==> src/rtl/spi_xfer_pkg.sv <==
// Shared types and defaults for the two-requester SPI burst arbiter.
// The state encoding is also visible to checkers through the top-level state port.
package spi_xfer_pkg;

    localparam int LEN_W_DEF   = 8;
    localparam int GAP_CYC_DEF = 4;

    typedef enum logic [2:0] {
        ST_IDLE      = 3'd0,
        ST_LOAD      = 3'd1,
        ST_XFER      = 3'd2,
        ST_WAIT_DONE = 3'd3,
        ST_GAP       = 3'd4
    } xfer_state_e;

    function automatic logic [1:0] onehot2(input logic idx);
        onehot2 = idx ? 2'b10 : 2'b01;
    endfunction

endpackage

==> src/rtl/rr_arbiter2.sv <==
// Two-input round-robin arbiter; the priority pointer moves to the other
// requester whenever the current owner releases the resource.
module rr_arbiter2 (
    input  logic       clk,
    input  logic       reset,
    input  logic [1:0] req,
    input  logic       rel_strobe,
    input  logic       rel_idx,
    output logic       win_valid,
    output logic       win_idx
);

    logic ptr;

    always_ff @(posedge clk or negedge reset) begin
        if (!reset) begin
            ptr <= 1'b0;
        end else if (rel_strobe) begin
            ptr <= ~rel_idx;
        end
    end

    always_comb begin
        win_valid = |req;
        win_idx   = 1'b0;
        case (req)
            2'b10:   win_idx = 1'b1;
            2'b11:   win_idx = ptr;
            default: win_idx = 1'b0;
        endcase
    end

endmodule

==> src/rtl/spi_xfer_arbiter.sv <==
// Shares one spi_master between two requesters: round-robin grant, burst
// sequencing of TX bytes, and routing of RX bytes / completion to the owner.
module spi_xfer_arbiter
    import spi_xfer_pkg::*;
#(
    parameter int LEN_W   = LEN_W_DEF,
    parameter int GAP_CYC = GAP_CYC_DEF
) (
    input  logic                 clk,
    input  logic                 reset,
    input  logic [1:0]           req,
    input  logic [2*LEN_W-1:0]   req_len,
    input  logic [15:0]          tx_data,
    output logic [1:0]           tx_next,
    output logic [7:0]           rx_data,
    output logic [1:0]           rx_valid,
    output logic [1:0]           done,
    output logic [1:0]           grant,
    output logic                 mst_start,
    output logic [7:0]           mst_thr,
    output logic                 mst_last,
    input  logic                 mst_txrdy,
    input  logic                 mst_rxrdy,
    input  logic [7:0]           mst_rhr,
    input  logic                 mst_done,
    output xfer_state_e          state
);

    localparam logic [7:0]       GAP_LAST = 8'(GAP_CYC - 1);
    localparam logic [LEN_W-1:0] ONE      = LEN_W'(1);

    // Requester handshake: tx_next[k] is a one-cycle pulse meaning the byte on
    // tx_data[k] was taken and the next one must be presented by the following
    // clock; rx_valid[k] and done[k] are one-cycle pulses with no back-pressure.
    xfer_state_e      state_d;
    logic             owner;
    logic [LEN_W-1:0] tx_cnt;
    logic [LEN_W-1:0] rx_cnt;
    logic [LEN_W-1:0] len_sel;
    logic [7:0]       gap_cnt;
    logic [7:0]       tx_byte;
    logic             arb_valid;
    logic             arb_idx;
    logic             busy;
    logic             do_load;
    logic             do_tx;
    logic             do_rx;
    logic             rx_last;
    logic             do_end;

    rr_arbiter2 u_arb (
        .clk        (clk),
        .reset      (reset),
        .req        (req),
        .rel_strobe (do_end),
        .rel_idx    (owner),
        .win_valid  (arb_valid),
        .win_idx    (arb_idx)
    );

    assign len_sel = arb_idx ? req_len[2*LEN_W-1:LEN_W] : req_len[LEN_W-1:0];
    assign tx_byte = owner ? tx_data[15:8] : tx_data[7:0];

    // An early mst_done is taken as completion so a confused master cannot hang the bus.
    always_comb begin
        busy    = (state == ST_LOAD) || (state == ST_XFER) || (state == ST_WAIT_DONE);
        do_load = (state == ST_LOAD) && (tx_cnt != '0);
        do_tx   = (state == ST_XFER) && mst_txrdy && (tx_cnt != '0);
        do_rx   = busy && mst_rxrdy && (rx_cnt != '0);
        rx_last = do_rx && (rx_cnt == ONE);
        do_end  = ((state == ST_LOAD) && (tx_cnt == '0)) ||
                  (((state == ST_XFER) || (state == ST_WAIT_DONE)) && mst_done);
    end

    always_comb begin
        state_d = state;
        case (state)
            ST_IDLE:      if (arb_valid) state_d = ST_LOAD;
            ST_LOAD:      state_d = (tx_cnt == '0) ? ST_GAP : ST_XFER;
            ST_XFER: begin
                if (do_end)       state_d = ST_GAP;
                else if (rx_last) state_d = ST_WAIT_DONE;
            end
            ST_WAIT_DONE: if (mst_done) state_d = ST_GAP;
            ST_GAP:       if (gap_cnt == GAP_LAST) state_d = ST_IDLE;
            default:      state_d = ST_IDLE;
        endcase
    end

    always_ff @(posedge clk or negedge reset) begin
        if (!reset) begin
            state <= ST_IDLE;
        end else begin
            state <= state_d;
        end
    end

    always_ff @(posedge clk or negedge reset) begin
        if (!reset) begin
            grant     <= 2'b00;
            owner     <= 1'b0;
            tx_cnt    <= '0;
            rx_cnt    <= '0;
            gap_cnt   <= 8'd0;
            mst_thr   <= 8'h00;
            mst_last  <= 1'b0;
            mst_start <= 1'b0;
            tx_next   <= 2'b00;
            rx_data   <= 8'h00;
            rx_valid  <= 2'b00;
            done      <= 2'b00;
        end else begin
            tx_next   <= 2'b00;
            rx_valid  <= 2'b00;
            done      <= 2'b00;
            mst_start <= 1'b0;
            gap_cnt   <= (state == ST_GAP) ? gap_cnt + 8'd1 : 8'd0;

            if ((state == ST_IDLE) && arb_valid) begin
                grant  <= onehot2(arb_idx);
                owner  <= arb_idx;
                tx_cnt <= len_sel;
                rx_cnt <= len_sel;
            end

            if (do_load || do_tx) begin
                mst_thr   <= tx_byte;
                mst_last  <= (tx_cnt == ONE);
                mst_start <= do_load;
                tx_next   <= onehot2(owner);
                tx_cnt    <= tx_cnt - ONE;
            end

            if (do_rx) begin
                rx_data  <= mst_rhr;
                rx_valid <= onehot2(owner);
                rx_cnt   <= rx_cnt - ONE;
            end

            if (do_end) begin
                done  <= onehot2(owner);
                grant <= 2'b00;
            end
        end
    end

endmodule

==> config.mk <==
export PLATFORM = asap7
export DESIGN_NAME = spi_xfer_arbiter
export DESIGN_NICKNAME = d
export VERILOG_FILES = /design/src/rtl/spi_xfer_pkg.sv /design/src/rtl/rr_arbiter2.sv /design/src/rtl/spi_xfer_arbiter.sv
export SDC_FILE = /design/constraint.sdc
export NUM_CORES = 1
export LEC_CHECK = 0
export BUFFER_PORTS_ARGS = -buffer_cell BUFx3_ASAP7_75t_R
export CAP_MARGIN = 30
export CORE_MARGIN = 1
export CORE_UTILIZATION = 50
export CORNER = TC
export DETAILED_ROUTE_END_ITERATION = 7
export MAX_ROUTING_LAYER = M5
export PLACE_DENSITY = 0.75
export SYNTH_ARGS = -nofsm -noshare
export SYNTH_HDL_FRONTEND = slang
export SYNTH_SLANG_ARGS = --single-unit
==> constraint.sdc <==
# times in ps, capacitances in fF
create_clock -name clk -period 330 [get_ports clk]
set_input_delay 16.5 -clock clk [delete_from_list [all_inputs] [get_ports clk]]
set_output_delay 16.5 -clock clk [all_outputs]
set_load 2 [all_outputs]
==> asap7_excerpts/config.mk <==
# Excerpt of asap7/config.mk
# A value set with ?= is a default, which the design's own settings replace.
export DONT_USE_CELLS          = *x1p*_ASAP7* *xp*_ASAP7*
export DONT_USE_CELLS          += SDF* ICG*
export PLACE_DENSITY ?= 0.60
export MIN_ROUTING_LAYER       ?= M2
export MIN_CLK_ROUTING_LAYER   ?= M4
export MAX_ROUTING_LAYER       ?= M7
==> asap7_excerpts/tech.lef <==
# Excerpt of asap7/lef/asap7_tech_1x_201209.lef
LAYER M1
  TYPE ROUTING ;
  DIRECTION VERTICAL ;
  PITCH 0.036 ;
  WIDTH 0.018 ;
END M1
LAYER M2
  TYPE ROUTING ;
  DIRECTION HORIZONTAL ;
  WIDTH 0.018 ;
  PITCH 0.045 0.036 ;
END M2
LAYER M3
  TYPE ROUTING ;
  DIRECTION VERTICAL ;
  PITCH 0.036 ;
  WIDTH 0.018 ;
END M3
LAYER M4
  TYPE ROUTING ;
  DIRECTION HORIZONTAL ;
  PITCH 0.048 ;
  WIDTH 0.024 ;
END M4
LAYER M5
  TYPE ROUTING ;
  DIRECTION VERTICAL ;
  PITCH 0.048 ;
  WIDTH 0.024 ;
END M5
LAYER M6
  TYPE ROUTING ;
  DIRECTION HORIZONTAL ;
  PITCH 0.064 ;
  WIDTH 0.032 ;
END M6
LAYER M7
  TYPE ROUTING ;
  DIRECTION VERTICAL ;
  PITCH 0.064 ;
  WIDTH 0.032 ;
  TYPE ROUTING ;
  DIRECTION VERTICAL ;
END M7
# Excerpt of asap7/lef/asap7sc7p5t_28_R_1x_220121a.lef
SITE asap7sc7p5t
  CLASS CORE ;
  SIZE 0.054 BY 0.270 ;
END asap7sc7p5t
==> asap7_excerpts/setRC.tcl <==
# Excerpt of asap7/setRC.tcl
# Resistance in kohm and capacitance in fF, per um of wire. Final timing uses extracted values instead.
set_layer_rc -layer M2 -resistance 4.62311E-02 -capacitance 1.84542E-01
set_layer_rc -layer M3 -resistance 3.63251E-02 -capacitance 1.53955E-01
set_layer_rc -layer M4 -resistance 2.03083E-02 -capacitance 1.89434E-01
set_layer_rc -layer M5 -resistance 1.93005E-02 -capacitance 1.71593E-01
set_layer_rc -layer M6 -resistance 1.18619E-02 -capacitance 1.76146E-01
set_layer_rc -layer M7 -resistance 1.25311E-02 -capacitance 1.47030E-01
set_wire_rc -signal -resistance 3.23151E-02 -capacitance 1.73323E-01
set_wire_rc -clock -resistance 5.13971E-02 -capacitance 1.44549E-01
==> asap7_excerpts/cells.lib <==
/* Parts of the Liberty data used for synthesis and timing (excerpt, values as in the source). It
   holds, for a selection of cell families, the type with the most instances after synthesis (run
   1). It also covers part of the worst setup path after layout (run 1). Some of that path's arcs
   have their delay table, in full. Where several tables fit an arc's edges, the slowest sets its
   delay; tables that set no delay on this path are left out. Units and nominal conditions, the same
   in each file, are given once. Everything else is left out. */
/* asap7/lib/NLDM/asap7sc7p5t_AO_RVT_TT_nldm_211120.lib.gz */
library (asap7sc7p5t_AO_RVT_TT_nldm_211120) {
  delay_model : table_lookup;
  capacitive_load_unit (1,ff);
  leakage_power_unit : "1pW";
  time_unit : "1ps";
  voltage_unit : "1V";
  nom_temperature : 25;
  nom_voltage : 0.7;
  operating_conditions (PVT_0P7V_25C) {
    process : 1;
    temperature : 25;
    voltage : 0.7;
  }
  lu_table_template (delay_template_7x7_x1) {
    variable_1 : input_net_transition;
    variable_2 : total_output_net_capacitance;
  }
  cell (AO21x1_ASAP7_75t_R) {
    area : 0.08748;
    leakage_power () {
      value : 121.333;
    }
    pin (Y) {
      direction : output;
      function : "(A1 * A2) + (B)";
    }
    pin (A1) {
      direction : input;
      capacitance : 0.556025;
    }
    pin (A2) {
      direction : input;
      capacitance : 0.57002;
    }
    pin (B) {
      direction : input;
      capacitance : 0.570737;
    }
  }
  cell (AOI21x1_ASAP7_75t_R) {
    area : 0.11664;
    pin (Y) {
      direction : output;
      function : "(!A1 * !B) + (!A2 * !B)";
      timing () {
        related_pin : "B";
        timing_sense : negative_unate;
        timing_type : combinational;
        when : "(A1 * !A2)";
        cell_rise (delay_template_7x7_x1) {
          index_1 ("5, 10, 20, 40, 80, 160, 320");
          index_2 ("0.36, 0.72, 1.44, 2.88, 5.76, 11.52, 23.04");
          values ( \
            "8.80199, 10.2761, 13.1697, 18.8431, 30.0584, 52.3643, 96.8933", \
            "10.3047, 11.7541, 14.7002, 20.4118, 31.6265, 53.9589, 98.4339", \
            "13.0771, 14.8806, 17.9231, 23.5692, 34.8207, 57.2122, 101.641", \
            "16.8376, 19.17, 23.2923, 30.0869, 41.5055, 63.7484, 108.211", \
            "21.7051, 24.8988, 30.3837, 39.5375, 54.1464, 77.5279, 121.396", \
            "28.1571, 32.4026, 39.7459, 52.1511, 71.3536, 102.296, 149.052", \
            "36.7224, 42.3474, 52.0501, 68.4358, 94.4841, 135.466, 197.9" \
          );
        }
      }
    }
    pin (A1) {
      direction : input;
      capacitance : 1.11252;
    }
    pin (A2) {
      direction : input;
      capacitance : 0.963289;
    }
    pin (B) {
      direction : input;
      capacitance : 1.13437;
    }
  }
}
/* asap7/lib/NLDM/asap7sc7p5t_INVBUF_RVT_TT_nldm_220122.lib.gz */
library (asap7sc7p5t_INVBUF_RVT_TT_nldm_211120) {
  cell (INVx1_ASAP7_75t_R) {
    area : 0.04374;
    leakage_power () {
      value : 51.1588;
    }
    pin (Y) {
      direction : output;
      function : "!A";
    }
    pin (A) {
      direction : input;
      capacitance : 0.619928;
    }
  }
}
/* asap7/lib/NLDM/asap7sc7p5t_SEQ_RVT_TT_nldm_220123.lib */
library (asap7sc7p5t_SEQ_RVT_TT_nldm_220123) {
  lu_table_template (delay_template_7x7) {
    variable_1 : input_net_transition;
    variable_2 : total_output_net_capacitance;
  }
  cell (DFFASRHQNx1_ASAP7_75t_R) {
    area : 0.37908;
    leakage_power () {
      value : 288.555;
    }
    pin (QN) {
      direction : output;
      function : "IQN";
      timing () {
        related_pin : "CLK";
        timing_sense : non_unate;
        timing_type : rising_edge;
        cell_fall (delay_template_7x7) {
          index_1 ("5, 10, 20, 40, 80, 160, 320");
          index_2 ("0.72, 1.44, 2.88, 5.76, 11.52, 23.04, 46.08");
          values ( \
            "52.3163, 58.133, 67.2161, 80.6453, 102.26, 141.037, 216.121", \
            "54.0278, 59.8579, 68.9454, 82.3745, 103.994, 142.767, 217.848", \
            "57.3852, 63.2169, 72.3062, 85.7377, 107.359, 146.133, 221.215", \
            "63.0432, 68.8819, 77.9739, 91.4094, 113.046, 151.79, 226.828", \
            "71.2421, 77.1001, 86.1947, 99.6339, 121.274, 160.028, 235.072", \
            "82.509, 88.3227, 97.4044, 110.844, 132.466, 171.227, 246.26", \
            "97.6352, 103.419, 112.47, 125.896, 147.549, 186.348, 261.403" \
          );
        }
      }
    }
    pin (CLK) {
      direction : input;
      capacitance : 0.462899;
    }
    pin (D) {
      direction : input;
      capacitance : 0.561679;
    }
    pin (RESETN) {
      direction : input;
      capacitance : 0.73979;
    }
    pin (SETN) {
      direction : input;
      capacitance : 1.07945;
    }
    ff (IQN,IQNN) {
      clear : "!SETN";
      clocked_on : "CLK";
      next_state : "!D";
      preset : "!RESETN";
    }
  }
}
/* asap7/lib/NLDM/asap7sc7p5t_SIMPLE_RVT_TT_nldm_211120.lib.gz */
library (asap7sc7p5t_SIMPLE_RVT_TT_nldm_211120) {
  cell (AND2x2_ASAP7_75t_R) {
    area : 0.08748;
    leakage_power () {
      value : 149.786;
    }
    pin (Y) {
      direction : output;
      function : "(A * B)";
    }
    pin (A) {
      direction : input;
      capacitance : 0.483326;
    }
    pin (B) {
      direction : input;
      capacitance : 0.526322;
    }
  }
  cell (NAND2x1_ASAP7_75t_R) {
    area : 0.08748;
    leakage_power () {
      value : 91.2355;
    }
    pin (Y) {
      direction : output;
      function : "(!A) + (!B)";
    }
    pin (A) {
      direction : input;
      capacitance : 0.990183;
    }
    pin (B) {
      direction : input;
      capacitance : 0.990331;
    }
  }
}
Cells and area after synthesis (run 1), for the excerpt's cell types
{"cell": "INVx1", "count": 56, "total_area_um2": 2.449}
{"cell": "DFFASRHQNx1", "count": 55, "total_area_um2": 20.849}
{"cell": "AO21x1", "count": 32, "total_area_um2": 2.799}
{"cell": "AND2x2", "count": 28, "total_area_um2": 2.449}
{"cell": "NAND2x1", "count": 20, "total_area_um2": 1.750}
{"cell": "AOI21x1", "count": 12, "total_area_um2": 1.400}
{"cell": "other types (34)", "count": 122, "total_area_um2": 13.574}
{"cell": "total", "count": 325, "total_area_um2": 45.271}

Cell delays on the worst setup path of the routed design (run 1)
Loads are pin plus wire capacitance. Wire resistance can move a delay away from a plain table lookup.
{"block": "layout_launch", "path_kind": "register to register", "launch_clock_arrival_ps": 58.9}
{"cell": "DFFASRHQNx1", "pins": "CLK -> QN", "edge_in_out": "rise -> fall", "input_wire_delay_ps": 0.0, "in_slew_ps": 48.8, "load_cap_fF": 7.24, "arc_delay_ps": 98.6, "out_arrival_ps": 157.5}
{"cell": "INVx2", "pins": "A -> Y", "edge_in_out": "fall -> rise", "input_wire_delay_ps": 0.4, "in_slew_ps": 68.2, "load_cap_fF": 4.65, "arc_delay_ps": 31.1, "out_arrival_ps": 189.0}
{"cell": "AO21x2", "pins": "A2 -> Y", "edge_in_out": "rise -> rise", "input_wire_delay_ps": 0.3, "in_slew_ps": 38.6, "load_cap_fF": 4.22, "arc_delay_ps": 36.3, "out_arrival_ps": 225.6}
{"cell": "NOR3x2", "pins": "C -> Y", "edge_in_out": "rise -> fall", "input_wire_delay_ps": 0.5, "in_slew_ps": 24.9, "load_cap_fF": 15.06, "arc_delay_ps": 41.1, "out_arrival_ps": 267.2}
{"cell": "OA211x2", "pins": "B -> Y", "edge_in_out": "fall -> fall", "input_wire_delay_ps": 2.6, "in_slew_ps": 66.0, "load_cap_fF": 0.65, "arc_delay_ps": 54.5, "out_arrival_ps": 324.3}
{"cell": "BUFx2", "pins": "A -> Y", "edge_in_out": "fall -> fall", "input_wire_delay_ps": 0.0, "in_slew_ps": 13.6, "load_cap_fF": 1.22, "arc_delay_ps": 21.0, "out_arrival_ps": 345.4}
{"cell": "AOI21x1", "pins": "B -> Y", "edge_in_out": "fall -> rise", "input_wire_delay_ps": 0.1, "in_slew_ps": 8.9, "load_cap_fF": 0.68, "arc_delay_ps": 11.3, "out_arrival_ps": 356.7}
{"block": "layout_capture", "arrival_ps": 356.8, "t_required_ps": 367.2, "slack_ps": 10.4}

==> results of run 1 <==
-- worst max path at each step --
| stage | from | end | slack (ps) | depth (start not counted) |
|---|---|---|---|---|
| CTS | state[1] | mst_thr[7] | 16 | 6 |
| global placement | state[1] | mst_thr[7] | 45 | 5 |
| floorplan | tx_cnt[0] | mst_thr[0] | 61 | 7 |
| finish | state[1] | mst_thr[0] | 10 | 6 |
| detailed placement | state[1] | mst_thr[7] | 40 | 5 |
| global route | state[0] | mst_thr[0] | 3 | 6 |
-- critical path, stage by stage, from the launching register on --
cell,delay [ps]
DFFASRHQNx1,99
INVx2,31
AO21x2,36
NOR3x2,41
OA211x2,55
BUFx2,21
AOI21x1,11
-- registers in the layout (all words and copies together), names as in the netlist, 3 cells and up --
name and cells:
state 3, tx_cnt 8, mst_thr 8, rx_cnt 8
gap_cnt 8, rx_data 8
-- layout make-up --
cell class	instances	share of cell area [%]
clock inverters	1	0.125
inverters	59	4.49
clock buffers	6	0.748
tie cells	55	4.11
multi-input cells	197	34.9
flip-flops and latches	55	35.7
repair buffers	117	16.6
well taps	68	3.39
-- timing repair --
action	in CTS	in global routing
hold buffers	30	6
hold endpoints to repair	73	6
endpoints found under the setup margin	0	0
gates resized for setup	0	0
setup buffers	0	0
-- cells in the mapped netlist (all sizes together) (2+ instances only) --
cell	n	share of area (%)
AND2	29	5.7
OA21	12	2.7
OA211	11	2.8
AO32	5	1.3
OR3	7	1.4
DFFASRHQN	55	46
AOI22	2	0.64
AND3	12	2.6
AO21	34	6.6
NAND2	22	4.5
AND4	12	2.8
INV	59	5.8
AOI21	12	3.1
NOR2	9	1.7
OAI21	4	1.0
AO221	7	2.3
OR2	7	1.4
XOR2	2	0.71
BUF	13	3.0
-- cell families after synthesis --
logic type	after synthesis	share of synthesized area, %
simple gates	102	21.5
compound gates	92	22.5
buf+inv	72	8.79
flops	55	46.1
xor+xnor	3	1.06
other cells	1	0.0966
-- report_power, final --
group          switching [mW]  internal, mW  total, mW
Clock                  0.0588        0.0200     0.0788
Sequential             0.0716         0.294      0.366
Combinational           0.326         0.326      0.652
-- metrics by stage --
stage	power (mW)	utilization [%]	cells
finish	1.10	67.4	558
global route	1.14	67.4	558
floorplan	0.887	-	379
global placement	0.994	63.8	515
CTS	1.10	66.9	552
detailed placement	1.00	63.8	515
-- layer usage --
| metal | track usage (%) | vias to the layer above |
|---|---|---|
| M4 | 2.87 | 59 |
| M7 | - | - |
| M1 | - | 1363 |
| M5 | 2.81 | 0 |
| M3 | 18.3 | 246 |
| M2 | 19.0 | 1898 |
| M6 | - | 0 |
==> flow_metrics.py, run 1 <==
metrics = {
    "run_status": {
        "status": "complete, no violations",
    },
    "floorplan": {
        "start_util_pct": 52.2,
        "fp-row-count": 34,
        "io_pins": 76,
        "fp.coreArea_sq_um": 86.8,
        "die_w_um": 11.5,
        "fp.dieH_um": 11.5,
        "dieArea_sq_um": 133,
    },
    "routing": {
        "wl_m4_um": 96,
        "drc": 0,
        "vias": 3566,
        "wl_m2_um": 319,
        "ant_nets": 0,
        "first_pass_iters": 4,
        "wl_m3_um": 471,
        "totalWireLength_um": 939,
        "routed_via_density": 6.39,
        "drt_iter0_drc": 84,
        "wl_per_cell_um": 1.68,
        "highest_layer": "M5",
    },
    "sta": {
        "max_freq_mhz": 3130,
        "maxSlewHeadroom_pct": 53.3,
        "tightest_slew_ps": 150,
        "finalMaxSlewViolations": 0,
        "finalCriticalPeriod_ps": 320,
        "finalSetupTns_ps": 0,
        "setup_slack_ps": 10.4,
        "finalCritPeriodShare_pct": 96.8,
        "finClkSkew_ps": 7.43,
        "setup_viol": 0,
        "hold_violations": 0,
        "whs_ps": 2.73,
        "grt_setup_unrepaired": "false",
    },
    "grt": {
        "grt_usage_pct": 11.5,
        "overflow": 0,
        "grt_max_degree": 33,
        "grt_pass1_vias": 3429,
        "grt_first_pass_wirelength_um": 1550,
    },
    "placement": {
        "dp_slack_ps": 39.7,
        "gp_congestion": 0.612,
        "port-buffer-count": 75,
        "detailed_place.area_sq_um": 55.3,
        "hpwl_um": 721,
    },
    "logic_synthesis": {
        "ys_dominant_reg_cell": "DFFASRHQNx1",
        "async_flop_share_pct": 100,
        "ys_types": 40,
        "avgSynthCellArea_sq_um": 0.139,
        "yosys_register_bits": 55,
        "yosysSeqAreaShare_pct": 46.1,
        "ys_warn_count": 1,
        "netlist_area_sq_um": 45.3,
        "netlist_instances": 325,
    },
    "cts": {
        "root_buffer": "BUFx2",
        "cts.clk_slew.worst_paths_ps": 49,
        "tritoncts": "built",
        "insertion_delay_ps": 59,
        "cts_made_buffers": 5,
        "cts.sinks": 55,
        "cts_buffer_depth": 2,
        "htreeDepth": 2,
    },
    "worst_setup_path": {
        "r2r_setup_slack_ps": 10,
        "worstPathRequired_ps": 367,
        "critical_path.endpoint_type": "register",
        "crit_path_start_kind": "register",
        "rr_worst_depth": 6,
        "arrival_ps": 357,
        "r2r_end": "mst_thr[0]",
        "r2r_start": "state[1]",
        "worstPathMaxFanout": 25,
        "critical_path_class": "reg2reg",
    },
    "finish": {
        "seq_area_sq_um": 20.8,
        "final_cell_mix": "BUFx3 (81), INVx1 (56), DFFASRHQNx1 (55), TIEHIx1 (55), BUFx2 (42)",
        "fill_cells": 519,
        "antennaDiodeCount": 0,
        "nets": 537,
        "area_growth_syn_to_layout_pct": 29.2,
        "stdcell_area_sq_um": 58.5,
        "multi_input_area_sq_um": 20.4,
        "drive_above_1_share_pct": 41.6,
        "mostFrequentLayoutCell": "BUFx3",
    },
    "min_path": {
        "hold_depth": 5,
        "hp-class": "in2reg",
        "holdCritStartpoint": "tx_data[15]",
        "min_to": "mst_thr[7]",
    },
    "run": {
        "max-cap-violations": 0,
    },
    "power": {
        "ir_drop_mv": 5.85,
        "leakagePower_nw": 41.1,
        "p_per_area_mw_per_mm2": 18800,
    },
}
Power figures use the tool's default switching activity.
==> run 2, diff against run 1 <==
--- a/config.mk
+++ b/config.mk
@@ -10,6 +10,7 @@
 export CORE_MARGIN = 1
 export CORE_UTILIZATION = 50
 export CORNER = TC
+export CTS_BUF_LIST = BUFx8_ASAP7_75t_R
 export DETAILED_ROUTE_END_ITERATION = 7
 export MAX_ROUTING_LAYER = M5
 export PLACE_DENSITY = 0.75
==> run 2 against run 1 <==
Compared with the run above:
- the flow now finishes with violations (hold timing)
- largest cell class unchanged
- worst hold slack lost 3.0 ps
- routed wire length fell by 1.9%
- via count down 5.2%
- sequential share of layout area is 1.3 points higher
- design area shrank 3.4%
- die area stayed put
==> flow_metrics.py, run 2 (synthesized netlist as in run 1, its figures left out) <==
metrics = {
    "power": {
        "total_power_mw": 1.11,
        "ir_drop_mv": 5.86,
        "leakagePower_nw": 39.4,
        "p_per_area_mw_per_mm2": 19700,
    },
    "cts": {
        "ctsHoldBuffers": 1,
        "postCtsSetupBuffers": 0,
        "root_buffer": "BUFx8",
        "cts_made_buffers": 5,
        "cts.clk_slew.worst_paths_ps": 20,
        "insertion_delay_ps": 50,
        "tritoncts": "built",
        "post_cts_resized": 0,
        "cts.sinks": 55,
        "cts_buffer_depth": 2,
        "htreeDepth": 2,
    },
    "grt": {
        "use_m4_pct": 2.99,
        "grt.busiest_layer": "M2",
        "grt_use_m2_pct": 18.5,
        "grt_max_degree": 56,
        "grt_first_pass_wirelength_um": 1500,
        "grt_usage_pct": 11.2,
        "grt_pass1_vias": 3289,
        "overflow": 0,
        "m3_usage_pct": 17.5,
    },
    "floorplan": {
        "dieArea_sq_um": 133,
        "fp.dieH_um": 11.5,
        "fp-row-count": 34,
        "fp.coreArea_sq_um": 86.8,
        "start_util_pct": 52.2,
        "io_pins": 76,
        "die_w_um": 11.5,
    },
    "finish": {
        "stdcell_area_sq_um": 56.5,
        "final_cell_mix": "BUFx3 (81), INVx1 (57), DFFASRHQNx1 (55), TIEHIx1 (55), AO21x1 (32)",
        "fill_cells": 518,
        "nets": 503,
        "antennaDiodeCount": 0,
        "area_growth_syn_to_layout_pct": 24.8,
        "seq_area_sq_um": 20.8,
        "multi_input_area_sq_um": 20.4,
        "drive_above_1_share_pct": 37.1,
        "mostFrequentLayoutCell": "BUFx3",
        "fin_cells": 524,
    },
    "worst_setup_path": {
        "worstPathMaxFanout": 25,
        "critical_path.endpoint_type": "register",
        "crit_path_start_kind": "register",
        "max_stage_delay_ps": 91,
        "arrival_ps": 322,
        "worstPathRequired_ps": 359,
        "crit_buf_inv": 1,
        "critPathTopFamily": "compound AO/OA/AOI/OAI gates",
        "r2r_setup_slack_ps": 37,
        "critical_path_class": "reg2reg",
        "worstPathCellList": "INVx2 -> AO21x2 -> NOR3x2 -> OA211x2 -> AOI21x1",
        "slowest_stage": "DFFASRHQNx1",
    },
    "sta": {
        "finalMaxSlewViolations": 0,
        "finalCriticalPeriod_ps": 293,
        "setup_slack_ps": 37.3,
        "maxSlewHeadroom_pct": 45.0,
        "whs_ps": -0.262,
        "tightest_slew_ps": 176,
        "finClkSkew_ps": 3.50,
        "hold_violations": 2,
        "grt_setup_unrepaired": "false",
        "finalSetupTns_ps": 0,
        "max_freq_mhz": 3420,
        "finalCritPeriodShare_pct": 88.7,
        "setup_viol": 0,
    },
    "min_path": {
        "hp-class": "in2async",
    },
    "routing": {
        "totalWireLength_um": 921,
        "vias": 3382,
        "drt_iter0_drc": 104,
        "wl_per_cell_um": 1.76,
        "drc": 0,
        "ant_nets": 0,
        "first_pass_iters": 4,
        "routed_via_density": 6.45,
    },
    "placement": {
        "dp_slack_ps": 39.7,
        "place_inst": 515,
        "hpwl_um": 721,
        "gp_congestion": 0.612,
        "detailed_place.area_sq_um": 55.3,
        "port-buffer-count": 75,
    },
    "run": {
        "max-cap-violations": 0,
    },
    "run_status": {
        "violations": "hold timing",
        "status": "finished, violations left",
    },
}
[run 2: cell count changes in the layout (fill, tap and decap cells not counted), sizes merged]
| cell | before | now |
|---|---|---|
| INV | 60 | 61 |
| BUF | 123 | 88 |
[run 2: final timing paths]
check / cells after the start / endpoint / start
max in group asynchronous: 2 / tx_cnt[7] / reset
setup reg to reg: 5 / mst_thr[6] / state[1]
hold / removal: 2 / gap_cnt[7] / reset
min in group clk: 3 / rx_data[5] / mst_rhr[5]
setup / recovery: 5 / mst_thr[6] / state[1]
hold reg to reg: 1 / mst_thr[1] / mst_thr[1]
[run 2: where the power goes]
| part | switching (mW) | total (mW) | internal, mW |
|---|---|---|---|
| clock | 0.0615 | 0.115 | 0.0539 |
| combinational | 0.322 | 0.631 | 0.309 |
| sequential | 0.0715 | 0.368 | 0.296 |
[run 2: cell type report]
class / instances / area share (%)
Sequential cell: 55 / 36.9
Multi-Input combinational cell: 197 / 36.1
Timing Repair Buffer: 83 / 12.8
Inverter: 59 / 4.65
Tie cell: 55 / 4.26
Tap cell: 68 / 3.51
Clock buffer: 5 / 1.55
Clock inverter: 2 / 0.207
[run 2: through the flow]
stage               utilization, %  hold WS (ps)
floorplan                        -         -4.66
CTS                           65.0         0.930
finish                        65.1        -0.262
global placement              63.8          48.3
global route                  65.1         0.490
detailed placement            63.8          49.0
[run 2: routing by layer]
metal	vias up	routed length, um
M1	1295	-
M6	0	0
M3	239	466
M5	0	49
M2	1787	311
M4	61	94
M7	-	0
==> run 3, diff against run 2 <==
--- a/config.mk
+++ b/config.mk
@@ -13,7 +13,7 @@
 export CTS_BUF_LIST = BUFx8_ASAP7_75t_R
 export DETAILED_ROUTE_END_ITERATION = 7
 export MAX_ROUTING_LAYER = M5
-export PLACE_DENSITY = 0.75
+export PLACE_DENSITY = 0.78
 export SYNTH_ARGS = -nofsm -noshare
 export SYNTH_HDL_FRONTEND = slang
 export SYNTH_SLANG_ARGS = --single-unit
==> constraint.sdc (replaced) <==
# times in ps, capacitances in fF
create_clock -name clk -period 235 [get_ports clk]
set_input_delay 11.75 -clock clk [delete_from_list [all_inputs] [get_ports clk]]
set_output_delay 11.75 -clock clk [all_outputs]
set_load 2 [all_outputs]
==> run 3 against run 2 <==
Compared with the run above:
- critical path depth is 1 higher
- highest routed layer unchanged
- critical path type unchanged
- combinational power is 97% higher
- clock power is 47% higher
- global-route usage is 1.2 points higher
- sequential share of layout area is 5.2 points lower
- core utilization is 11 points higher
- register-to-register slack worse by 56 ps
- worst setup slack worse by 56 ps
- the flow finishes with violations (hold timing, setup timing)
==> flow_metrics.py, run 3 (synthesized netlist as in run 1, its figures left out) <==
metrics = {
    "run_status": {
        "status": "finished, violations left",
        "violations": "hold timing, setup timing",
    },
    "cts": {
        "htreeDepth": 2,
        "cts.clk_slew.worst_paths_ps": 20,
        "insertion_delay_ps": 50,
        "cts_made_buffers": 5,
        "tritoncts": "built",
        "cts.sinks": 55,
        "root_buffer": "BUFx8",
        "cts_buffer_depth": 2,
    },
    "worst_setup_path": {
        "r2r_start": "tx_cnt[2]",
        "max_stage_delay_ps": 69,
        "critical_path.endpoint_type": "register",
        "r2r_setup_slack_ps": -18,
        "critical_path_class": "reg2reg",
        "worstPathCellList": "AND4x1 -> AND2x4 -> BUFx6f -> OA31x2 -> AO21x1 -> AO221x2",
        "r2r_end": "tx_cnt[3]",
        "worstPathRequired_ps": 267,
        "worstPathMaxFanout": 7,
        "crit_path_start_kind": "register",
        "slowest_stage": "DFFASRHQNx1",
        "critPathTopFamily": "compound AO/OA/AOI/OAI gates",
        "crit_buf_inv": 1,
        "rr_worst_depth": 6,
        "arrival_ps": 285,
    },
    "power": {
        "swShare_pct": 38.5,
        "internal_power_mw": 1.16,
        "total_power_mw": 1.88,
        "ir_drop_mv": 9.04,
        "combPwrFrac_pct": 65.6,
        "p_clk_share_pct": 9.0,
        "leakagePower_nw": 52.8,
        "seq_power_share_pct": 25.4,
        "p_sw_mw": 0.725,
        "p_per_area_mw_per_mm2": 28700,
    },
    "placement": {
        "gp_congestion": 0.672,
        "port-buffer-count": 75,
        "place_inst": 561,
        "hpwl_um": 744,
        "detailed_place.area_sq_um": 60.0,
    },
    "routing": {
        "drc": 0,
        "drt_iter0_drc": 116,
        "vias": 3747,
        "wl_per_cell_um": 1.65,
        "ant_nets": 0,
        "totalWireLength_um": 1010,
        "first_pass_iters": 4,
        "routed_via_density": 6.13,
    },
    "finish": {
        "area_growth_syn_to_layout_pct": 45.2,
        "fin_cells": 611,
        "antennaDiodeCount": 0,
        "final_cell_mix": "BUFx3 (125), INVx1 (56), DFFASRHQNx1 (55), TIEHIx1 (55), AO21x1 (32)",
        "mostFrequentLayoutCell": "BUFx3",
        "nets": 589,
        "fill_cells": 431,
        "fin_util_pct": 75.8,
        "drive_above_1_share_pct": 48.1,
        "stdcell_area_sq_um": 65.7,
    },
    "floorplan": {
        "fp.dieH_um": 11.5,
        "start_util_pct": 52.2,
        "dieArea_sq_um": 133,
        "die_w_um": 11.5,
        "fp.coreArea_sq_um": 86.8,
        "fp-row-count": 34,
        "io_pins": 76,
    },
    "grt": {
        "grt_max_degree": 56,
        "grt_first_pass_wirelength_um": 1670,
        "grt_pass1_vias": 3628,
        "overflow": 0,
        "grt_usage_pct": 12.4,
    },
    "sta": {
        "hold_violations": 1,
        "maxSlewHeadroom_pct": 47.6,
        "tightest_slew_ps": 168,
        "whs_ps": -0.0971,
        "setup_viol": 39,
        "max_freq_mhz": 3950,
        "setup_slack_ps": -18.2,
        "finalMaxSlewViolations": 0,
        "finalCriticalPeriod_ps": 253,
        "finalCritPeriodShare_pct": 108,
        "finClkSkew_ps": 3.40,
        "grt_setup_unrepaired": "true",
    },
    "run": {
        "max-cap-violations": 0,
    },
    "min_path": {
        "hp-class": "in2async",
    },
}
run 3: changes by cell type in the layout (fill, tap and decap cells not counted), sizes merged:
| cell | delta |
|---|---|
| BUF | +85 |
| NOR3 | +1 |
| INV | +1 |
run 3: power groups by stage:
stage | sequential [mW] | combinational [mW] | clock (mW)
finish | 0.478 | 1.24 | 0.169
floorplan | 0.498 | 0.768 | 0
CTS | 0.478 | 1.20 | 0.171
detailed placement | 0.484 | 1.10 | 0
global placement | 0.482 | 1.09 | 0
global route | 0.484 | 1.29 | 0.178
run 3: area by class of cell:
cell class                      count  area (sq um)  area share (%)
Clock buffer                        5         0.875            1.33
Clock inverter                      3         0.233           0.355
Inverter                           59          2.64            4.01
Multi-Input combinational cell    198          21.5            32.7
Sequential cell                    55          20.8            31.7
Tap cell                           68          1.98            3.02
Tie cell                           55          2.41            3.66
Timing Repair Buffer              168          15.2            23.2
run 3: worst max path at each step:
stage / from / cells after the start / endpoint / slack (ps)
finish: tx_cnt[2] / 6 / tx_cnt[3] / -18
detailed placement: tx_cnt[2] / 6 / tx_cnt[5] / -24
global route: tx_cnt[2] / 6 / tx_cnt[3] / -23
global placement: tx_cnt[2] / 6 / tx_cnt[5] / -19
CTS: tx_cnt[2] / 6 / tx_cnt[3] / -17
floorplan: tx_cnt[1] / 7 / mst_thr[0] / -32
run 3: what timing repair did:
item / in CTS / in global routing
hold buffers: 26 / 0
endpoints found under the setup margin: 37 / 42
gates resized for setup: 20 / 8
setup buffers: 12 / 3
hold endpoints to repair: 72 / 0
pin swaps: 29 / 10
gates cloned: 2 / 0
run 3: metal layers:
layer / track usage [%] / routed length, um / vias to the layer above
M5: 3.15 / 53 / 0
M4: 2.48 / 96 / 64
M3: 20.3 / 517 / 262
M1: - / - / 1469
M2: 20.3 / 341 / 1952
M6: - / 0 / 0
M7: - / 0 / -
run 3: through the flow:
stage | hold slack, ps | TNS (ps) | worst slack (ps)
after floorplan | -9.41 | -550 | -32.3
after global placement | 41.8 | -235 | -19.1
after detailed placement | 42.5 | -336 | -23.8
after CTS | 2.12 | -185 | -16.6
after global routing | 0.455 | -502 | -22.8
final | -0.0971 | -310 | -18.2
run 3: worst reg2reg max path, delay by kind of cell, from the launching register on:
family / cells / stage delay, ps
flip-flops: 1 / 69
AND/OR/NAND/NOR: 2 / 67
buffers and inverters: 1 / 19
AO/OA/AOI/OAI: 3 / 82
